--- config.mk ---
export PLATFORM = asap7
export DESIGN_NAME = alu_rs_scheduler
export DESIGN_NICKNAME = d
export VERILOG_FILES = /design/src/rtl/alu_rs_scheduler.sv
export SDC_FILE = /design/constraint.sdc
export NUM_CORES = 2
export LEC_CHECK = 0
export ABC_AREA = 1
export BUFFER_PORTS_ARGS = -buffer_cell BUFx2_ASAP7_75t_R
export CAP_MARGIN = 20
export CORE_MARGIN = 1.2
export CORE_UTILIZATION = 60
export CORNER = TC
export CTS_CLUSTER_DIAMETER = 40
export DETAILED_ROUTE_END_ITERATION = 8
export HOLD_SLACK_MARGIN = 3.0
export PLACE_DENSITY = 0.86
export SLEW_MARGIN = 20
export SYNTH_ARGS = -nofsm -noshare
export SYNTH_HDL_FRONTEND = slang
export SYNTH_SLANG_ARGS = --single-unit
export TNS_END_PERCENT = 50
--- constraint.sdc ---
# times in ps, capacitances in fF
create_clock -name clk_in -period 621 [get_ports clk_in]
set_input_delay 93.15 -clock clk_in [delete_from_list [all_inputs] [get_ports clk_in]]
set_output_delay 93.15 -clock clk_in [all_outputs]
set_load 10 [all_outputs]
--- src/rtl/alu_rs_scheduler.sv ---
`default_nettype none
// +----------------------------------------------------------------------------+
// | alu_rs_scheduler : ALU reservation station with CDB capture and issue      |
// | Optional: ALU_RS_AGE_SEL_EN selects oldest-ready instead of lowest index    |
// | Revision: 1.0                                                              |
// +----------------------------------------------------------------------------+
module alu_rs_scheduler #(
   parameter int RS_SIZE = 8,
   parameter int RS_BIT  = 3,
   parameter int ROB_BIT = 4
) (
   input  logic               clk_in,
   input  logic               rst_in,
   input  logic               rdy_in,
   input  logic               clear,
   input  logic               iss_valid,
   input  logic [2:0]         iss_op,
   input  logic               iss_op_addition,
   input  logic               iss_has_imm,
   input  logic [31:0]        iss_imm,
   input  logic [31:0]        iss_vj,
   input  logic [31:0]        iss_vk,
   input  logic               iss_qj_busy,
   input  logic               iss_qk_busy,
   input  logic [ROB_BIT-1:0] iss_qj,
   input  logic [ROB_BIT-1:0] iss_qk,
   input  logic [ROB_BIT-1:0] iss_rob_entry,
   output logic               full,
   input  logic               cdb_alu_valid,
   input  logic [ROB_BIT-1:0] cdb_alu_rob,
   input  logic [31:0]        cdb_alu_val,
   input  logic               cdb_lsb_valid,
   input  logic [ROB_BIT-1:0] cdb_lsb_rob,
   input  logic [31:0]        cdb_lsb_val,
   output logic               alu_valid,
   output logic [31:0]        alu_vi,
   output logic [31:0]        alu_vj,
   output logic [31:0]        alu_imm,
   output logic [2:0]         alu_op,
   output logic               alu_op_addition,
   output logic               alu_has_imm,
   output logic [ROB_BIT-1:0] alu_rob_entry
);

   logic [RS_SIZE-1:0] busy_q, busy_d;
   logic [2:0]         op_q      [RS_SIZE];
   logic [2:0]         op_d      [RS_SIZE];
   logic               op_add_q  [RS_SIZE];
   logic               op_add_d  [RS_SIZE];
   logic               has_imm_q [RS_SIZE];
   logic               has_imm_d [RS_SIZE];
   logic [31:0]        imm_q     [RS_SIZE];
   logic [31:0]        imm_d     [RS_SIZE];
   logic [31:0]        vj_q      [RS_SIZE];
   logic [31:0]        vj_d      [RS_SIZE];
   logic [31:0]        vk_q      [RS_SIZE];
   logic [31:0]        vk_d      [RS_SIZE];
   logic               qj_busy_q [RS_SIZE];
   logic               qj_busy_d [RS_SIZE];
   logic               qk_busy_q [RS_SIZE];
   logic               qk_busy_d [RS_SIZE];
   logic [ROB_BIT-1:0] qj_q      [RS_SIZE];
   logic [ROB_BIT-1:0] qj_d      [RS_SIZE];
   logic [ROB_BIT-1:0] qk_q      [RS_SIZE];
   logic [ROB_BIT-1:0] qk_d      [RS_SIZE];
   logic [ROB_BIT-1:0] rob_q     [RS_SIZE];
   logic [ROB_BIT-1:0] rob_d     [RS_SIZE];
`ifdef ALU_RS_AGE_SEL_EN
   logic [RS_BIT-1:0]  rank_q    [RS_SIZE];
   logic [RS_BIT-1:0]  rank_d    [RS_SIZE];
   logic [RS_BIT-1:0]  best_rank;
   logic [RS_BIT:0]    new_rank;
`endif

   logic               alu_valid_q, alu_valid_d;
   logic [31:0]        alu_vi_q, alu_vi_d;
   logic [31:0]        alu_vj_q, alu_vj_d;
   logic [31:0]        alu_imm_q, alu_imm_d;
   logic [2:0]         alu_op_q, alu_op_d;
   logic               alu_op_add_q, alu_op_add_d;
   logic               alu_has_imm_q, alu_has_imm_d;
   logic [ROB_BIT-1:0] alu_rob_q, alu_rob_d;

   logic [RS_SIZE-1:0] ready;
   logic [RS_BIT-1:0]  sel_idx, free_idx;
   logic               sel_found, free_found;
   logic [RS_BIT:0]    busy_cnt;

   // Returns {still_pending, value}; the ALU port wins when both ports match.
   function automatic logic [32:0] capture(input logic pend, input logic [ROB_BIT-1:0] tag,
                                           input logic [31:0] val);
      if (pend && cdb_alu_valid && cdb_alu_rob == tag) return {1'b0, cdb_alu_val};
      if (pend && cdb_lsb_valid && cdb_lsb_rob == tag) return {1'b0, cdb_lsb_val};
      return {pend, val};
   endfunction

   assign full = &busy_q;

   always_comb begin
      ready      = '0;
      sel_idx    = '0;
      sel_found  = 1'b0;
      free_idx   = '0;
      free_found = 1'b0;
      busy_cnt   = '0;
`ifdef ALU_RS_AGE_SEL_EN
      best_rank  = '0;
`endif
      for (int i = 0; i < RS_SIZE; i++) begin
         ready[i] = busy_q[i] && !qj_busy_q[i] && !qk_busy_q[i];
         busy_cnt = busy_cnt + {{RS_BIT{1'b0}}, busy_q[i]};
         if (!busy_q[i] && !free_found) begin
            free_idx   = RS_BIT'(i);
            free_found = 1'b1;
         end
`ifdef ALU_RS_AGE_SEL_EN
         if (ready[i] && (!sel_found || rank_q[i] < best_rank)) begin
            sel_idx   = RS_BIT'(i);
            best_rank = rank_q[i];
            sel_found = 1'b1;
         end
`else
         if (ready[i] && !sel_found) begin
            sel_idx   = RS_BIT'(i);
            sel_found = 1'b1;
         end
`endif
      end
   end

   always_comb begin
      busy_d        = busy_q;
      alu_valid_d   = alu_valid_q;
      alu_vi_d      = alu_vi_q;
      alu_vj_d      = alu_vj_q;
      alu_imm_d     = alu_imm_q;
      alu_op_d      = alu_op_q;
      alu_op_add_d  = alu_op_add_q;
      alu_has_imm_d = alu_has_imm_q;
      alu_rob_d     = alu_rob_q;
`ifdef ALU_RS_AGE_SEL_EN
      new_rank      = busy_cnt - {{RS_BIT{1'b0}}, sel_found};
`endif
      for (int i = 0; i < RS_SIZE; i++) begin
         op_d[i]      = op_q[i];
         op_add_d[i]  = op_add_q[i];
         has_imm_d[i] = has_imm_q[i];
         imm_d[i]     = imm_q[i];
         vj_d[i]      = vj_q[i];
         vk_d[i]      = vk_q[i];
         qj_busy_d[i] = qj_busy_q[i];
         qk_busy_d[i] = qk_busy_q[i];
         qj_d[i]      = qj_q[i];
         qk_d[i]      = qk_q[i];
         rob_d[i]     = rob_q[i];
`ifdef ALU_RS_AGE_SEL_EN
         rank_d[i]    = rank_q[i];
`endif
      end

      if (rdy_in) begin
         if (clear) begin
            busy_d      = '0;
            alu_valid_d = 1'b0;
         end else begin
            for (int i = 0; i < RS_SIZE; i++) begin
               if (busy_q[i]) begin
                  {qj_busy_d[i], vj_d[i]} = capture(qj_busy_q[i], qj_q[i], vj_q[i]);
                  {qk_busy_d[i], vk_d[i]} = capture(qk_busy_q[i], qk_q[i], vk_q[i]);
               end
            end

            alu_valid_d = sel_found;
            if (sel_found) begin
               alu_vi_d        = vj_q[sel_idx];
               alu_vj_d        = vk_q[sel_idx];
               alu_imm_d       = imm_q[sel_idx];
               alu_op_d        = op_q[sel_idx];
               alu_op_add_d    = op_add_q[sel_idx];
               alu_has_imm_d   = has_imm_q[sel_idx];
               alu_rob_d       = rob_q[sel_idx];
               busy_d[sel_idx] = 1'b0;
`ifdef ALU_RS_AGE_SEL_EN
               for (int i = 0; i < RS_SIZE; i++) begin
                  if (busy_q[i] && rank_q[i] > rank_q[sel_idx]) rank_d[i] = rank_q[i] - 1'b1;
               end
`endif
            end

            // The free slot is non-busy in registered state, so it never collides with sel_idx.
            if (iss_valid && !full) begin
               busy_d[free_idx]    = 1'b1;
               op_d[free_idx]      = iss_op;
               op_add_d[free_idx]  = iss_op_addition;
               has_imm_d[free_idx] = iss_has_imm;
               imm_d[free_idx]     = iss_imm;
               qj_d[free_idx]      = iss_qj;
               qk_d[free_idx]      = iss_qk;
               rob_d[free_idx]     = iss_rob_entry;
               {qj_busy_d[free_idx], vj_d[free_idx]} = capture(iss_qj_busy, iss_qj, iss_vj);
               {qk_busy_d[free_idx], vk_d[free_idx]} =
                  capture(iss_qk_busy && !iss_has_imm, iss_qk, iss_vk);
`ifdef ALU_RS_AGE_SEL_EN
               rank_d[free_idx]    = new_rank[RS_BIT-1:0];
`endif
            end
         end
      end
   end

   always_ff @(posedge clk_in or negedge rst_in) begin
      if (!rst_in) begin
         busy_q        <= '0;
         alu_valid_q   <= 1'b0;
         alu_vi_q      <= '0;
         alu_vj_q      <= '0;
         alu_imm_q     <= '0;
         alu_op_q      <= '0;
         alu_op_add_q  <= 1'b0;
         alu_has_imm_q <= 1'b0;
         alu_rob_q     <= '0;
         for (int i = 0; i < RS_SIZE; i++) begin
            op_q[i]      <= '0;
            op_add_q[i]  <= 1'b0;
            has_imm_q[i] <= 1'b0;
            imm_q[i]     <= '0;
            vj_q[i]      <= '0;
            vk_q[i]      <= '0;
            qj_busy_q[i] <= 1'b0;
            qk_busy_q[i] <= 1'b0;
            qj_q[i]      <= '0;
            qk_q[i]      <= '0;
            rob_q[i]     <= '0;
`ifdef ALU_RS_AGE_SEL_EN
            rank_q[i]    <= '0;
`endif
         end
      end else begin
         busy_q        <= busy_d;
         alu_valid_q   <= alu_valid_d;
         alu_vi_q      <= alu_vi_d;
         alu_vj_q      <= alu_vj_d;
         alu_imm_q     <= alu_imm_d;
         alu_op_q      <= alu_op_d;
         alu_op_add_q  <= alu_op_add_d;
         alu_has_imm_q <= alu_has_imm_d;
         alu_rob_q     <= alu_rob_d;
         for (int i = 0; i < RS_SIZE; i++) begin
            op_q[i]      <= op_d[i];
            op_add_q[i]  <= op_add_d[i];
            has_imm_q[i] <= has_imm_d[i];
            imm_q[i]     <= imm_d[i];
            vj_q[i]      <= vj_d[i];
            vk_q[i]      <= vk_d[i];
            qj_busy_q[i] <= qj_busy_d[i];
            qk_busy_q[i] <= qk_busy_d[i];
            qj_q[i]      <= qj_d[i];
            qk_q[i]      <= qk_d[i];
            rob_q[i]     <= rob_d[i];
`ifdef ALU_RS_AGE_SEL_EN
            rank_q[i]    <= rank_d[i];
`endif
         end
      end
   end

   assign alu_valid       = alu_valid_q;
   assign alu_vi          = alu_vi_q;
   assign alu_vj          = alu_vj_q;
   assign alu_imm         = alu_imm_q;
   assign alu_op          = alu_op_q;
   assign alu_op_addition = alu_op_add_q;
   assign alu_has_imm     = alu_has_imm_q;
   assign alu_rob_entry   = alu_rob_q;

endmodule
`default_nettype wire

==> impl_metrics.py <==
metrics = {
    "outcome": {
        "status": "completed",
    },
    "clocking": {
        "post_cts.repair.setup_buffers": 0,
        "cts-htree-levels": 2,
        "cts_tree": "done",
        "clkSinkCount": 1034,
        "cts_buffers": 57,
        "clock_latency_ps": 108,
        "path_clk_slew_ps": 19,
        "cts-root-buf": "BUFx16f",
        "clock_path_buffers": 3,
    },
    "timing": {
        "skew_ps": 13.6,
        "rsz0062_at_grt": "no",
        "final.setup.tns_ps": 0,
        "finalCriticalPeriod_ps": 558,
        "slew_violations": 0,
        "holdWs_ps": 13.3,
        "hold_viol_final": 0,
        "clock.fmax_mhz": 1790,
        "setup_ws_ps": 63.4,
        "relSlewSlack_pct": 13.3,
        "fin_crit_sh_pct": 89.8,
        "setup_viol": 0,
        "worst_slew_pin_slew_ps": 277,
    },
    "route": {
        "drt_first_pass_iters": 5,
        "vias_per_cell": 9.02,
        "drtIter0Drc": 2253,
        "ant_nets": 0,
        "drt-total-wl_um": 33200,
        "vias": 87200,
        "drt-wirelength-per-cell_um": 3.44,
        "drc": 0,
    },
    "die": {
        "num_rows": 157,
        "core_um2": 1810,
        "start_util_pct": 60.6,
        "die_w_um": 45.1,
        "die_area_um2": 2030,
        "die_h_um": 45.1,
        "io_pins": 301,
    },
    "power": {
        "ir_drop_uv": 3880,
        "power.density_nw_per_um2": 5320,
        "leakage_nw": 976,
    },
    "cells_and_area": {
        "final_cells": 9674,
        "antennaDiodeCount": 0,
        "multi_input_area_um2": 616,
        "drive_above_1_share_pct": 20.7,
        "seqCellArea_um2": 392,
        "nets": 9428,
        "fillers": 8573,
        "area_growth_pct": 6.74,
    },
    "synth": {
        "synthesis.area_um2": 1090,
        "async_flop_share_pct": 100,
        "syn_area_per_cell_um2": 0.129,
        "synth_top_area_share_pct": 35.8,
        "synthCells": 8450,
        "synth_flop_cell": "DFFASRHQNx1",
        "yosys_register_bits": 1034,
        "ys_types": 40,
        "post-synth-top-count-cell": "DFFASRHQNx1",
        "ys_seq_area_share_pct": 35.8,
        "yosysTopAreaCell": "DFFASRHQNx1",
        "yosys_warnings": 1,
        "synth_common_cells": "DFFASRHQNx1 (1,034), AO21x1 (1,008), AOI21x1 (986)",
        "ys_top_cells_by_area": "DFFASRHQNx1 (36%), AOI21x1 (11%), AO21x1 (8.1%), NOR2x1 (7.9%), NAND2x1 (6.4%)",
    },
    "worst_setup_path": {
        "cp-end-kind": "register",
        "required_ps": 703,
        "r2r-start": "qk_busy_q[7]",
        "ff2ff_setup_slack_ps": 63,
        "cp-start-kind": "register",
        "path_class": "register to register",
        "rr_endpoint": "alu_imm[3]",
        "worstSetupStartpoint": "qk_busy_q[7]",
        "crit_end": "alu_imm[3]",
        "reg2reg_depth": 13,
        "worstPathArrival_ps": 640,
        "cp_max_fo": 91,
    },
    "grt": {
        "grt-ovfl-total": 0,
        "grtUsageTotal_pct": 18.9,
        "grt_pass1_vias": 76300,
        "grt_max_degree": 109,
        "grt_pass1_wl_um": 47600,
    },
    "placed_design": {
        "dpl.cell_count": 9562,
        "pre_cts_ws_ps": 95.0,
        "place_congestion": 0.657,
        "io_buffer_count": 300,
        "dp_hpwl_um": 21100,
    },
    "hold_path": {
        "min_path_type": "input pin to async pin",
    },
    "run": {
        "drv_cap": 0,
    },
}
cells by family (layout without fill, tap and decap cells):
logic type      count (synthesis)  after routing  synth area share (%)
compound gates               3188           3188                  32.2
simple gates                 2754           2754                  22.2
buf+inv                      1340           1138                  7.83
flops                        1034           1034                  35.8
xor+xnor                      133            133                  1.95
other cells                     1           1034               0.00400
report_power, final:
part / leakage [nW] / internal, W / total (W) / switching, W
Sequential: 199 / 0.00217 / 0.00238 / 0.000214
Clock: 48.0 / 0.00103 / 0.00179 / 0.000760
Combinational: 729 / 0.000711 / 0.00204 / 0.00133
worst max-delay path: stages (launching register included):
cell         delay, ps
DFFASRHQNx1         88
NAND2x1             33
NOR2x1              23
NOR2x1              26
NAND3x1             24
OAI21x1             25
AOI21x1             29
BUFx6f              38
BUFx10              44
NAND2x1             49
NAND2x1             17
AOI21x1             16
AOI21x1             18
AOI21x1             16
sequential cells by signal, summed over array words and instances (netlist names), 4 cells and up:
register	cells
busy_q	8
alu_imm	32
alu_vj	32
op_q	24
qj_busy_q	8
qj_q	32
alu_vi	32
imm_q	256
rob_q	32
vj_q	256
has_imm_q	8
qk_q	32
qk_busy_q	8
alu_rob_entry	4
op_add_q	8
vk_q	256
layer usage:
layer / wire, um / share of wire, % / vias to the layer above / GRT usage, %
M1: - / - / 28600 / -
M2: 8170 / 25 / 46000 / 39.7
M3: 15500 / 47 / 10700 / 37.3
M4: 7140 / 21 / 1699 / 8.86
M5: 2080 / 6.2 / 184 / 6.71
M6: 255 / 0.77 / 34 / 0.589
M7: 91 / 0.27 / - / 0.402
per-stage QoR:
stage	power, W	instance area, um2	util, %
global route	0.00633	1170	64.6
finish	0.00621	1170	64.6
global placement	0.00441	1130	62.8
floorplan	0.00404	1140	-
CTS	0.00617	1170	64.5
detailed placement	0.00444	1130	62.8
area by class of cell:
type	count	area share, %
well taps	393	0.982
inverters	517	1.97
clock buffers	79	2.40
multi-input cells	6075	52.8
clock inverters	27	0.287
tie cells	1034	3.87
flip-flops and latches	1034	33.6
repair buffers	515	4.14
repair_timing:
action,in CTS,in global routing
hold endpoints to repair,11,0
gates resized for setup,0,0
hold buffers,1,0
how the worst min path moves through the flow:
stage / from / endpoint / slack (ps) / depth (start not counted)
detailed placement: vk_q[175] / vk_q[175] / 57 / 1
floorplan: vj_q[197] / vj_q[197] / 56 / 1
global placement: vk_q[175] / vk_q[175] / 57 / 1
finish: rst_in / imm_q[111] / 13 / 2
CTS: iss_rob_entry[0] / rob_q[20] / 7 / 2
global route: rst_in / imm_q[111] / 11 / 2
placed cells by master (no fill, tap or decap), drive strengths merged, types with 94 or more instances in the layout:
| cell type | count |
|---|---|
| AOI21 | 986 |
| OA21 | 136 |
| BUF | 594 |
| OA211 | 250 |
| OR2 | 94 |
| NAND2 | 799 |
| AND2 | 633 |
| INV | 540 |
| AOI211 | 106 |
| NOR2 | 987 |
| AND3 | 177 |
| AO21 | 1008 |
| OAI21 | 498 |
| AOI22 | 115 |
| TIEHI | 1034 |
| DFFASRHQN | 1034 |
Note: power is estimated with default switching activity, not from simulation.
